[src/rtl/dap_sram_arbiter.sv]
// Access scheduler for the DAP coefficient/delay SRAM: arbitrates datapath reads against
// loader writes, with write-starvation protection and a full-array clear sweep.
module dap_sram_arbiter #(
  parameter int unsigned       ADDR_W   = 7,
  parameter int unsigned       DATA_W   = 12,
  parameter int unsigned       DEPTH    = 128,
  parameter int unsigned       MAX_WAIT = 4,
  parameter logic [DATA_W-1:0] CLR_VAL  = '0
) (
  input  logic              clk,
  input  logic              rst_n,
  input  logic              rd_req,
  input  logic [ADDR_W-1:0] rd_addr,
  output logic              rd_gnt,
  output logic              rd_valid,
  output logic [DATA_W-1:0] rd_data,
  input  logic              wr_req,
  input  logic [ADDR_W-1:0] wr_addr,
  input  logic [DATA_W-1:0] wr_data,
  output logic              wr_gnt,
  input  logic              clr_start,
  output logic              busy,
  output logic              clr_done,
  output logic [ADDR_W-1:0] sram_a,
  output logic [DATA_W-1:0] sram_i,
  input  logic [DATA_W-1:0] sram_o,
  output logic              sram_csb,
  output logic              sram_web,
  output logic              sram_oeb
);

  localparam int unsigned WAIT_W = $clog2(MAX_WAIT + 1);

  typedef enum logic [0:0] {StRun, StClear} state_e;

  state_e            state_q;
  logic [WAIT_W-1:0] wait_q;
  logic [ADDR_W-1:0] ptr_q;
  logic              force_wr;
  logic              grant_rd;
  logic              grant_wr;

  // SRAM output latches its word until the next read, so no local capture is needed.
  assign rd_data = sram_o;

  always_comb begin
    force_wr = (wait_q == WAIT_W'(MAX_WAIT));
    grant_rd = 1'b0;
    grant_wr = 1'b0;
    // A clear request on the same edge suppresses any grant.
    if (state_q == StRun && !clr_start) begin
      if (rd_req && !(wr_req && force_wr)) begin
        grant_rd = 1'b1;
      end else if (wr_req) begin
        grant_wr = 1'b1;
      end
    end
  end

  always_ff @(posedge clk or negedge rst_n) begin
    if (!rst_n) begin
      state_q  <= StRun;
      wait_q   <= '0;
      ptr_q    <= '0;
      rd_gnt   <= 1'b0;
      wr_gnt   <= 1'b0;
      rd_valid <= 1'b0;
      busy     <= 1'b0;
      clr_done <= 1'b0;
      sram_csb <= 1'b1;
      sram_web <= 1'b1;
      sram_oeb <= 1'b1;
      sram_a   <= '0;
      sram_i   <= '0;
    end else begin
      rd_gnt   <= grant_rd;
      wr_gnt   <= grant_wr;
      rd_valid <= rd_gnt;
      clr_done <= 1'b0;
      sram_csb <= 1'b1;
      sram_web <= 1'b1;
      sram_oeb <= 1'b1;

      if (grant_rd) begin
        sram_csb <= 1'b0;
        sram_oeb <= 1'b0;
        sram_a   <= rd_addr;
      end else if (grant_wr) begin
        sram_csb <= 1'b0;
        sram_web <= 1'b0;
        sram_a   <= wr_addr;
        sram_i   <= wr_data;
      end

      if (wr_req && !grant_wr) begin
        if (!force_wr) begin
          wait_q <= wait_q + WAIT_W'(1);
        end
      end else begin
        wait_q <= '0;
      end

      unique case (state_q)
        StRun: begin
          if (clr_start) begin
            state_q <= StClear;
            busy    <= 1'b1;
            ptr_q   <= '0;
          end
        end
        StClear: begin
          sram_csb <= 1'b0;
          sram_web <= 1'b0;
          sram_a   <= ptr_q;
          sram_i   <= CLR_VAL;
          ptr_q    <= ptr_q + ADDR_W'(1);
          if (ptr_q == ADDR_W'(DEPTH - 1)) begin
            state_q  <= StRun;
            busy     <= 1'b0;
            clr_done <= 1'b1;
          end
        end
        default: state_q <= StRun;
      endcase
    end
  end

endmodule

[config.mk]
export PLATFORM = ihp-sg13g2
export DESIGN_NAME = dap_sram_arbiter
export DESIGN_NICKNAME = d
export VERILOG_FILES = /design/src/rtl/dap_sram_arbiter.sv
export SDC_FILE = /design/constraint.sdc
export NUM_CORES = 1
export LEC_CHECK = 0
export BUFFER_PORTS_ARGS = -buffer_cell sg13g2_buf_2
export CAP_MARGIN = 20
export CORE_MARGIN = 35
export CORE_UTILIZATION = 51
export CTS_BUF_LIST = sg13g2_buf_8
export DETAILED_ROUTE_END_ITERATION = 6
export HOLD_SLACK_MARGIN = 0.06
export PLACE_DENSITY_LB_ADDON = 0.15
export SLEW_MARGIN = 25
export SYNTH_ARGS = -nofsm -noshare
export SYNTH_HDL_FRONTEND = slang
export SYNTH_SLANG_ARGS = --single-unit
[constraint.sdc]
create_clock -name clk -period 1 [get_ports clk]
set_input_delay 0.05 -clock clk [delete_from_list [all_inputs] [get_ports clk]]
set_output_delay 0.05 -clock clk [all_outputs]
set_load 0.05 [all_outputs]
[ihp-sg13g2_excerpts/config.mk]
# Excerpt of ihp-sg13g2/config.mk
# A value set with ?= is a default, which the design's own settings replace.
export DONT_USE_CELLS += \
sg13g2_lgcp_1 \
sg13g2_sighold \
sg13g2_slgcp_1 \
sg13g2_dfrbp_2
export IO_PLACER_V ?= Metal2
export IO_PLACER_H ?= Metal3
export CORE_MARGIN ?= 17.5
export PLACE_DENSITY ?= 0.65
export MIN_ROUTING_LAYER    ?= Metal2
export MAX_ROUTING_LAYER    ?= Metal5
[ihp-sg13g2_excerpts/tech.lef]
# Excerpt of ihp-sg13g2/lef/sg13g2_tech.lef
LAYER Metal2
  TYPE ROUTING ;
  DIRECTION VERTICAL ;
  PITCH 0.48 ;
  WIDTH 0.20 ;
END Metal2
LAYER Metal3
  TYPE ROUTING ;
  DIRECTION HORIZONTAL ;
  PITCH 0.42 ;
  WIDTH 0.20 ;
END Metal3
LAYER Metal4
  TYPE ROUTING ;
  DIRECTION VERTICAL ;
  PITCH 0.48 ;
  WIDTH 0.20 ;
END Metal4
LAYER Metal5
  TYPE ROUTING ;
  DIRECTION HORIZONTAL ;
  PITCH 0.42 ;
  WIDTH 0.20 ;
END Metal5
# Excerpt of ihp-sg13g2/lef/sg13g2_stdcell.lef
SITE CoreSite
  CLASS CORE ;
  SIZE 0.48 BY 3.78 ;
END CoreSite
[ihp-sg13g2_excerpts/setRC.tcl]
# Excerpt of ihp-sg13g2/setRC.tcl
# kohm/um and pF/um, for estimates until the routed wires are extracted.
set_layer_rc -layer Metal2 -resistance 2.53519E-03 -capacitance 1.69121E-04
set_layer_rc -layer Metal3 -resistance 1.54329E-03 -capacitance 1.82832E-04
set_layer_rc -layer Metal4 -resistance 6.31424E-04 -capacitance 1.66454E-04
set_layer_rc -layer Metal5 -resistance 6.84051E-04 -capacitance 8.57431E-05
set_wire_rc -signal -resistance 2.07259E-03 -capacitance 1.73072E-04
set_wire_rc -clock -resistance 2.48603E-03 -capacitance 1.44812E-04
[ihp-sg13g2_excerpts/cells.lib]
/* An excerpt, not the whole library; the values are those that the flow read. Cells: for some kinds
   of gate, the type with the most total area after synthesis of the first run. Some cells of the
   worst setup path after synthesis of the first run are included. Some of that path's arcs have
   their delay table, in full. Of an arc's conditions, only those that set its delay on the path are
   kept. Other cells, attributes and tables are omitted. */
/* ihp-sg13g2/lib/sg13g2_stdcell_typ_1p20V_25C.lib */
library (sg13g2_stdcell_typ_1p20V_25C) {
  delay_model : table_lookup;
  capacitive_load_unit (1,pf);
  leakage_power_unit : "1pW";
  time_unit : "1ns";
  voltage_unit : "1V";
  nom_temperature : 25;
  nom_voltage : 1.2;
  operating_conditions (sg13g2_stdcell_typ_1p20V_25C) {
    process : 1;
    temperature : 25;
    voltage : 1.2;
  }
  lu_table_template (TIMING_DELAY_7x7ds1) {
    variable_1 : input_net_transition;
    variable_2 : total_output_net_capacitance;
  }
  cell (sg13g2_buf_1) {
    area : 7.2576;
    cell_leakage_power : 110.317;
    pin (X) {
      direction : "output";
      function : "A";
      max_capacitance : 0.3;
    }
    pin (A) {
      direction : "input";
      capacitance : 0.00226339;
    }
  }
  cell (sg13g2_dfrbpq_1) {
    area : 48.9888;
    cell_leakage_power : 510.516;
    pin (Q) {
      direction : "output";
      function : "IQ";
      max_capacitance : 0.3;
    }
    pin (CLK) {
      direction : "input";
      capacitance : 0.00276968;
    }
    pin (D) {
      direction : "input";
      capacitance : 0.00141962;
    }
    pin (RESET_B) {
      direction : "input";
      capacitance : 0.00508666;
    }
    ff (IQ,IQN) {
      clear : "RESET_B'";
      clocked_on : "CLK";
      next_state : "D";
    }
  }
  cell (sg13g2_mux2_1) {
    area : 18.144;
    cell_leakage_power : 246.339;
    pin (X) {
      direction : "output";
      function : "(!S*A0)+(S*A1)";
      max_capacitance : 0.3;
      timing () {
        related_pin : "S";
        timing_sense : negative_unate;
        timing_type : combinational;
        when : "(A0 * !A1)";
        cell_fall (TIMING_DELAY_7x7ds1) {
          index_1 ("0.0186, 0.0966, 0.174, 0.3294, 0.6408, 1.263, 2.5074");
          index_2 ("0.001, 0.0234, 0.039, 0.0648, 0.108, 0.18, 0.3");
          values ( \
            "0.138607, 0.204684, 0.240811, 0.299048, 0.395457, 0.555442, 0.821987", \
            "0.171992, 0.237997, 0.274246, 0.332492, 0.428918, 0.58914, 0.855724", \
            "0.193266, 0.259153, 0.295551, 0.353757, 0.450214, 0.610351, 0.876965", \
            "0.223782, 0.289763, 0.326061, 0.384371, 0.480781, 0.640974, 0.90745", \
            "0.268417, 0.334422, 0.370815, 0.429111, 0.525507, 0.685743, 0.952196", \
            "0.330238, 0.396961, 0.433315, 0.491585, 0.588106, 0.748273, 1.01484", \
            "0.412935, 0.481315, 0.517845, 0.576458, 0.672935, 0.833431, 1.0999" \
          );
        }
      }
    }
    pin (A0) {
      direction : "input";
      capacitance : 0.00278055;
    }
    pin (A1) {
      direction : "input";
      capacitance : 0.00288461;
    }
    pin (S) {
      direction : "input";
      capacitance : 0.00505031;
    }
  }
  cell (sg13g2_nand2b_1) {
    area : 9.072;
    pin (Y) {
      direction : "output";
      function : "!(!A_N*B)";
      max_capacitance : 0.3;
      timing () {
        related_pin : "A_N";
        timing_sense : positive_unate;
        timing_type : combinational;
        cell_fall (TIMING_DELAY_7x7ds1) {
          index_1 ("0.0186, 0.0966, 0.174, 0.3294, 0.6408, 1.263, 2.5074");
          index_2 ("0.001, 0.0234, 0.039, 0.0648, 0.108, 0.18, 0.3");
          values ( \
            "0.0626503, 0.158686, 0.222765, 0.32854, 0.505194, 0.799829, 1.29049", \
            "0.0948581, 0.191487, 0.25572, 0.361616, 0.538731, 0.83314, 1.32399", \
            "0.11484, 0.211766, 0.276001, 0.381948, 0.558875, 0.853438, 1.34449", \
            "0.142651, 0.240671, 0.305152, 0.411212, 0.588038, 0.882696, 1.37386", \
            "0.179495, 0.280579, 0.34457, 0.450354, 0.627321, 0.922105, 1.41301", \
            "0.224471, 0.333789, 0.397423, 0.502937, 0.67897, 0.973889, 1.46451", \
            "0.27708, 0.403655, 0.467955, 0.573956, 0.750569, 1.04411, 1.53455" \
          );
        }
      }
    }
    pin (A_N) {
      direction : "input";
      capacitance : 0.00224218;
    }
    pin (B) {
      direction : "input";
      capacitance : 0.00302537;
    }
  }
  cell (sg13g2_nor2b_1) {
    area : 9.072;
    cell_leakage_power : 130.258;
    pin (Y) {
      direction : "output";
      function : "!(A+!B_N)";
      max_capacitance : 0.3;
    }
    pin (A) {
      direction : "input";
      capacitance : 0.00292348;
    }
    pin (B_N) {
      direction : "input";
      capacitance : 0.00226593;
    }
  }
  cell (sg13g2_o21ai_1) {
    area : 9.072;
    pin (Y) {
      direction : "output";
      function : "!((A1+A2)*B1)";
      max_capacitance : 0.3;
      timing () {
        related_pin : "A2";
        timing_sense : negative_unate;
        timing_type : combinational;
        cell_rise (TIMING_DELAY_7x7ds1) {
          index_1 ("0.0186, 0.0966, 0.174, 0.3294, 0.6408, 1.263, 2.5074");
          index_2 ("0.001, 0.0234, 0.039, 0.0648, 0.108, 0.18, 0.3");
          values ( \
            "0.0584838, 0.216364, 0.323736, 0.501108, 0.797254, 1.29094, 2.11355", \
            "0.0878974, 0.251992, 0.359716, 0.537206, 0.834034, 1.32767, 2.1505", \
            "0.108542, 0.286795, 0.394957, 0.572486, 0.869307, 1.3633, 2.186", \
            "0.138326, 0.351492, 0.466028, 0.646014, 0.942668, 1.43697, 2.25916", \
            "0.182284, 0.454787, 0.590403, 0.787454, 1.09313, 1.58775, 2.4096", \
            "0.246029, 0.602823, 0.773941, 1.01491, 1.36082, 1.8818, 2.7062", \
            "0.341258, 0.812032, 1.03885, 1.34698, 1.78162, 2.39048, 3.28783" \
          );
        }
      }
    }
    pin (A1) {
      direction : "input";
      capacitance : 0.00337155;
    }
    pin (A2) {
      direction : "input";
      capacitance : 0.0033406;
    }
    pin (B1) {
      direction : "input";
      capacitance : 0.00320963;
    }
  }
}
### After elaboration in Yosys (flattened, before gate mapping)

Index checks and enable logic that the tools add are counted.

* word-level logic and storage cells: 62
* flip-flop bits (word level): 38
* input bits: 43

* add/subtract/negate cells: 2
* reduce and logical (&&, ||, !) cells: 11
* muxes and demuxes: 29
* bitwise operators: 1
* equality and inequality tests: 6

Operators by type and width (count)
* two-way mux 12 bit: 3
* two-way mux 7 bit: 4
* two-way mux 1 bit: 17
* case mux 7 bit (2 select lines): 1
* adder 7 x 1 -> 7 bit (second input constant): 1
* equality test 7 bit (second input constant): 1
* two-way mux 3 bit: 2
* inequality test 2 bit (second input constant): 3
* logical AND 1 bit: 4
* case mux 1 bit (2 select lines): 2
* AND reduction 2 bit: 2
* adder 3 x 1 -> 3 bit (second input constant): 1
* equality test 3 bit (second input constant): 1
* logical NOT 1 bit: 3
* nonzero test 3 bit: 1
* inequality test 2 x 1 -> 1 bit (second input constant): 1
* nonzero test 2 bit: 1
* NOT 1 bit: 1

### Logic depth before layout (Yosys ltp)

Gate-level depths: netlist of the first run.

* depth after elaboration: 9
* gate-level depth with buffers: 6
* gate-level depth less buffers: 4

### Worst setup path after synthesis of the first run

Ideal clock, no wire load.

* path type: register to register
* from: reg wait_q[1]
* to: reg sram_i[2]
* period minus slack after synthesis: 924 ps
* arrival time: 802 ps
* required time: 878 ps
* setup slack: 76 ps
* cell stages (with the launch flop): 7
* path through: dfrbpq_1 nand2b_1 o21ai_1 and2_1 buf_8 buf_16 mux2_1

* cells in the longest elaborated chain, start to end: 8
* elaborated cells on any way between the ends: 11
* classes of those cells: 2 x eq/ne; 4 x mux; 5 x reduce/logical

Ends and longest elaborated chain
* start: declaration: line 37 `logic [WAIT_W-1:0] wait_q;`
* start signal: assignment: line 97 `wait_q <= wait_q + WAIT_W'(1);`
* equality test 3 bit *: line 47 `force_wr = (wait_q == WAIT_W'(MAX_WAIT));`
* logical AND 1 bit *: line 52 `if (rd_req && !(wr_req && force_wr)) begin`
* logical NOT 1 bit *: line 52
* logical AND 1 bit *: line 52
* two-way mux 1 bit: line 52
* two-way mux 1 bit: line 51 `if (state_q == StRun && !clr_start) begin`
* inequality test 2 bit (no source line) or nonzero test 2 bit (tied branches)
* AND reduction 2 bit (no source line) *
* end signal: assignment: line 92 `sram_i <= wr_data;`
* end: declaration: line 25 `output logic [DATA_W-1:0] sram_i,`

Every way passes the cells marked *; elsewhere a longest branch is shown, timed or not.
A chain may end at the register's enable or synchronous reset.

### Final worst setup path of the first run

* from: reg wait_q[1]
* to: reg sram_i[11]

Same word-level chain as after synthesis.

### Cells and area after synthesis of the first run, for the excerpt's cell types

Cells by type
* dfrbpq_1: count 38, total area 1861.6 um2
* nor2b_1: count 27, total area 244.9 um2
* mux2_1: count 10, total area 181.4 um2
* buf_1: count 16, total area 116.1 um2
* o21ai_1: count 6, total area 54.4 um2
* nand2b_1: count 4, total area 36.3 um2
* types not in the excerpt (23): count 89, total area 919.7 um2
* total: count 190, total area 3414.5 um2

### Cell delays on the worst setup path before layout of the first run

Ideal clock, no wire load.

* path type: register to register
* launch clock arrival: 0.0000 ns

Arc by arc
* dfrbpq_1: pins CLK->Q, edges rise->fall, input slew 0.0000 ns, output load 0.0212 pF, arc delay 0.1947 ns
* nand2b_1: pins A_N->Y, edges fall->fall, input slew 0.0724 ns, output load 0.0032 pF, arc delay 0.0941 ns
* o21ai_1: pins A2->Y, edges fall->rise, input slew 0.0388 ns, output load 0.0051 pF, arc delay 0.0953 ns
* and2_1: pins A->X, edges rise->rise, input slew 0.0901 ns, output load 0.0087 pF, arc delay 0.1198 ns
* buf_8: pins A->X, edges rise->rise, input slew 0.0503 ns, output load 0.0326 pF, arc delay 0.0837 ns
* buf_16: pins A->X, edges rise->rise, input slew 0.0310 ns, output load 0.0482 pF, arc delay 0.0713 ns
* mux2_1: pins S->X, edges rise->fall, input slew 0.0264 ns, output load 0.0014 pF, arc delay 0.1432 ns

* arrival time: 0.8022 ns
* required time: 0.8782 ns
* setup slack: 0.0761 ns

==> results of run 1 <==
## cell usage after synthesis, drive strengths merged
library cell	number	area (um^2)
buf	21	232
nand3	2	18.1
mux2	13	241
a22oi	5	54.2
xor2	1	14.5
or2	1	10.9
nor2	10	72.6
a221oi	6	87.1
nor3	9	88.9
a21o	1	12.7
o21ai	6	54.4
xnor2	5	72.6
nor2b	28	258
a21oi	10	96.2
nand2b	4	36.3
and2	2	18.1
nand2	11	79.8
and3	1	12.7
inv	15	81.6
nand4	1	10.9
dfrbpq	38	1860
## logic make-up (layout without fill, tap and decap cells)
logic type	Yosys count	after routing
mux	13	13
compound gates	28	28
simple gates	69	69
buf+inv	36	111
flops	38	38
xor+xnor	6	6
## power by group through the flow
stage	Clock, uW	Sequential, uW	Combinational (uW)
after floorplan	0	2890	438
after global placement	0	2620	972
after detailed placement	0	2630	1000
after CTS	1070	2610	1010
after global routing	1130	2640	1080
final	1050	2610	994
## stage by stage
stage,hold WS [ns],setup slack (ns),setup TNS [ns],utilization (%),power (uW)
floorplan,0.133,0.0761,0,-,3330
detailed placement,0.100,-0.000924,-0.000924,63.5,3630
CTS,0.0607,0.0200,0,67.7,4690
global route,0.0717,0.00806,0,68.0,4850
global placement,0.100,0.0611,0,63.5,3590
finish,0.0668,0.0492,0,68.0,4660
## tightest hold or removal path, stage by stage
cell      delay [ns]
buf_2           0.06
nand2_1         0.03
a221oi_1        0.06
## layout make-up
type,instances,area [um^2]
Fill cell,301,1970
Sequential cell,38,1860
Multi-Input combinational cell,116,1240
Timing Repair Buffer,85,787
Clock buffer,9,212
Inverter,15,81.6
Clock inverter,2,10.9
## worst min-delay path by stage
stage                     from           to  slack, ns  cells after the start
floorplan            clr_start     sram_csb       0.13                      1
global placement    sram_o[11]  rd_data[11]       0.10                      0
detailed placement  sram_o[11]  rd_data[11]       0.10                      0
CTS                 wr_addr[6]    sram_a[6]       0.06                      3
global route        wr_addr[5]    sram_a[5]       0.07                      3
finish              wr_addr[5]    sram_a[5]       0.07                      3
## flip-flops by register name, indices dropped and copies added, names as in the netlist, 3 cells and up
register,cells
sram_i,12
ptr_q,7
wait_q,3
sram_a,7
## per-layer routing
layer	wire length, um	part of all wire (%)	global-route usage [%]	vias up
Metal5	0	0	0	-
Metal4	150	2.0	0.261	0
Metal3	3710	49	7.94	28
Metal2	3700	49	9.68	675
Metal1	-	-	-	795
## repair_timing
| action | CTS | global route |
|---|---|---|
| endpoints found under the hold margin | 2 | 1 |
| endpoints found under the setup margin | 4 | 3 |
| gates resized for setup | 1 | 1 |
| hold buffers | 2 | 1 |
==> flow_summary.ini, run 1 <==
[power_and_ir_drop]
p_sw_uw = 1130
power_density_nw_per_um2 = 1110
intPower_uw = 3530
swShare_pct = 24.2
p_seq_share_pct = 56.1
power_frac_clock_pct = 22.6
p_leak_uw = 0.154
ir_worst_vdd_v = 0.0116
combPwrFrac_pct = 21.4

[setup_path]
cp.depth = 5
cp_max_fo = 6
r2r_end = sram_i[11]
crit_path_end = sram_i[11]
r2r_start = wait_q[1]
slowest_delay_ns = 0.17
end_kind = flip-flop
crit_arrival_ns = 1.00
path_cells = nand2b_1, o21ai_1, and2_1, buf_8, mux2_2
startpoint = wait_q[1]
r2r_slack_ns = 0.05
crit_path_top_delay_cell = dfrbpq_1
cp.required_ns = 1.05
worstRegToRegCells = 5
crit_type = flip-flop to flip-flop
timing.critical_path.buf_inv = 1
worst_path_dominant_cell_family = simple AND/OR/NAND/NOR gates
cp-start-kind = flip-flop

[timing]
setup-violations-final = 0
slew_viol_final = 0
hold_viol = 0
period_share_pct = 95.1
clock_skew_ns = 0.00263
period_minus_slack_ns = 0.951
tightest_slew_ns = 0.306
relSlewSlack_pct = 87.8
drv_fanout = 0
grt_setup_unrepaired = no
max_freq_ghz = 1.05

[hold_path]
hold_path_class = input pin to flip-flop

[place]
dpl-instance-area_um2 = 3920
place.port_buffers = 57
dp_hpwl_mm = 6.27
placedCellCount = 251
gp_congestion = 0.544

[synthesis]
synth_nets = 233
avgSynthCellArea_um2 = 18.0
synth_cell_types = 29
syn-cell-area_um2 = 3410
yosys.area_share.simple_pct = 17.7
synth_compound_area_share_pct = 8.92
muxShareOfSynthArea_pct = 7.07
ys_warn_count = 1
synth_seq_cells = 38
synthCells = 190
yosysSeqAreaShare_pct = 54.5
synth_comb_area_leader = simple AND/OR/NAND/NOR gates
synth_xor_area_share_pct = 2.55

[floorplan]
core_um2 = 6170
ios = 82
num_rows = 20
tapCellCount = 0
dieArea_um2 = 23100
die_width_um = 152
chipHeight_um = 152
start_util_pct = 55.4

[clock_network]
cts_root_buf = buf_8
cts_setup_buffers = 0
cts_max_path_buffers = 2
cts_tree = built
htreeDepth = 3
cts_sinks = 38
clk_latency_ns = 0.17
clkTransAtPathRegs_ns = 0.03
numCtsBuffers = 9

[route]
viasPerCell = 5.65
drc = 0
ant_nets = 0
routed_wl_mm = 7.56
post_drt_wl_per_cell_um = 28.5
dr.pass1.iters = 4
vias = 1498
first_iter_violations = 117

[status]
status = finished, final reports clean

[global_route]
track_usage_pct = 4.42
gr-total-overflow = 0
grt_pass1_wl_mm = 11.2
first_global_vias = 1665
grt_max_degree = 9
antenna_found_initial = 0

[final_layout]
diodes = 0
nNetsFinal = 308
drive_above_1_share_pct = 30.2
layout.cells.non_filler = 265
fin_area_um2 = 4190
final_common_cell = buf_2
layout_common_cells = 61 x buf_2, 38 x dfrbpq_1, 27 x nor2b_1
area_growth_pct = 22.8

[run]
cap_viol_max_count = 0
Note: power is estimated with default switching activity, not from simulation.
==> run 2, diff against run 1 <==
--- a/config.mk
+++ b/config.mk
@@ -5,12 +5,13 @@
 export SDC_FILE = /design/constraint.sdc
 export NUM_CORES = 1
 export LEC_CHECK = 0
-export BUFFER_PORTS_ARGS = -buffer_cell sg13g2_buf_2
 export CAP_MARGIN = 20
 export CORE_MARGIN = 35
-export CORE_UTILIZATION = 51
+export CORE_UTILIZATION = 63
 export CTS_BUF_LIST = sg13g2_buf_8
+export CTS_CLUSTER_SIZE = 4
 export DETAILED_ROUTE_END_ITERATION = 6
+export DONT_BUFFER_PORTS = 1
 export HOLD_SLACK_MARGIN = 0.06
 export PLACE_DENSITY_LB_ADDON = 0.15
 export SLEW_MARGIN = 25
==> run 2 against run 1 <==
- the flow now finishes with violations (max-fanout violations)
- via count down 1.7%
- sequential share of layout area is 1.0 points higher
- core utilization grew 14 points
- fmax hardly changed
- die area down 11%
- worst hold slack better by 0.0099 ns
- global-route usage grew 0.57 points
- clock power hardly changed
- sequential power about the same
- worst setup slack hardly changed
- highest routed layer unchanged
==> flow_summary.ini, run 2 (synthesized netlist as in run 1, its figures left out) <==
[final_layout]
fin_area_um2 = 4100
largest_reg_flops = 12
layout_common_cells = 41 x buf_1, 37 x dfrbpq_1, 27 x nor2b_1
area_growth_pct = 20.1
final_core_utilization_pct = 82.1
n_fill_cell = 170
multiInputGateArea_um2 = 1250
largest_register = sram_i
final_common_cell = buf_1
drive_above_1_share_pct = 10.3
ff_latch_area_um2 = 1860
diodes = 0
nNetsFinal = 285
reg_top3 = sram_i: 12 flops, ptr_q: 7 flops, sram_a: 7 flops

[floorplan]
tapCellCount = 0
chipHeight_um = 144
ios = 82
start_util_pct = 68.3
core_um2 = 5000
num_rows = 18
dieArea_um2 = 20600
die_width_um = 144

[route]
dr.pass1.iters = 4
viasPerCell = 6.08
drc = 0
vias = 1472
first_iter_violations = 94
ant_nets = 0
routed_wl_mm = 7.52
post_drt_wl_per_cell_um = 31.1

[power_and_ir_drop]
p_seq_share_pct = 56.5
finalPower_uw = 4620
combPwrFrac_pct = 20.8
power_frac_clock_pct = 22.6
intPower_uw = 3500
power_density_nw_per_um2 = 1130
p_sw_uw = 1120
ir_worst_vdd_v = 0.0103
p_leak_uw = 0.0925
swShare_pct = 24.3

[timing]
max_freq_ghz = 1.05
tightest_slew_ns = 0.325
drv_fanout = 1
finalSetupTns_ns = 0
fin_ws_ns = 0.0493
slew_viol_final = 0
setup-violations-final = 0
clock_skew_ns = 0.00313
period_share_pct = 95.1
period_minus_slack_ns = 0.951
relSlewSlack_pct = 87.0
hold_viol = 0

[place]
place.port_buffers = 0
dp_hpwl_mm = 5.65
gp_congestion = 0.519
pre_cts_ws_ns = -0.0788
dpl-instance-area_um2 = 3490

[clock_network]
cts_root_buf = buf_8
htreeDepth = 3
clkTransAtPathRegs_ns = 0.03
clk_latency_ns = 0.17
cts_max_path_buffers = 2
cts_sinks = 38
cts_tree = built
numCtsBuffers = 9

[global_route]
grt_pass1_wl_mm = 10.9
first_global_vias = 1517
antenna_found_initial = 0
grt_max_degree = 39
gr-total-overflow = 0
track_usage_pct = 5.00

[status]
status = finished, violations left
violations = max-fanout violations

[setup_path]
crit_type = flip-flop to flip-flop
cp-start-kind = flip-flop
cp.required_ns = 1.02
end_kind = flip-flop
crit_arrival_ns = 0.97
cp_max_fo = 7

[run]
cap_viol_max_count = 0

[hold_path]
hold_path_class = input pin to flip-flop
run 2: timing repair:
action                                  in CTS  in global routing
setup buffers                                1                  6
endpoints found under the hold margin       52                 38
gates cloned                                 0                  0
pin swaps                                    0                  5
hold buffers                                17                  1
gates resized for setup                      2                  5
endpoints found under the setup margin      13                 13
run 2: cell type report:
type / count / area share (%)
clock buffers: 9 / 5.17
clock inverters: 2 / 0.265
inverters: 15 / 1.99
multi-input cells: 116 / 30.5
flip-flops and latches: 38 / 45.4
repair buffers: 62 / 16.7
run 2: path summary, 6_finish.rpt:
path,startpoint,to,slack [ns],cells after the start
max,wait_q[2],sram_a[6],0.05,5
max in group asynchronous,rst_n,rd_valid,0.88,1
max reg2reg,wait_q[2],sram_a[6],0.05,5
min in group asynchronous,rst_n,sram_i[10],0.09,1
min,rd_req,sram_csb,0.08,2
min reg2reg,busy,busy,0.31,2
run 2: through the flow:
stage | std cells | hold WS, ns
after floorplan | 190 | 0.133
after global placement | 206 | 0.100
after detailed placement | 206 | 0.100
after CTS | 235 | -0.00462
after global routing | 242 | 0.0660
final | 242 | 0.0767
run 2: power groups by stage:
stage / Sequential, uW / Combinational (uW) / Clock, uW
final: 2610 / 962 / 1050
after global routing: 2630 / 1040 / 1130
after CTS: 2610 / 928 / 1060
after detailed placement: 2620 / 886 / 0
after global placement: 2620 / 862 / 0
after floorplan: 2890 / 438 / 0
run 2: critical path, stage by stage (launching register included):
cell and delay, ns:
dfrbpq_2 0.19, buf_2 0.08, nor2b_2 0.13, a21o_2 0.19, nand2_2 0.06, a221oi_1 0.15
run 2: routing by layer:
layer	vias to the layer above	wire, um	track usage [%]
Metal4	0	207	0
Metal1	753	-	-
Metal3	45	3220	7.71
Metal5	-	0	0
Metal2	674	4090	12.8
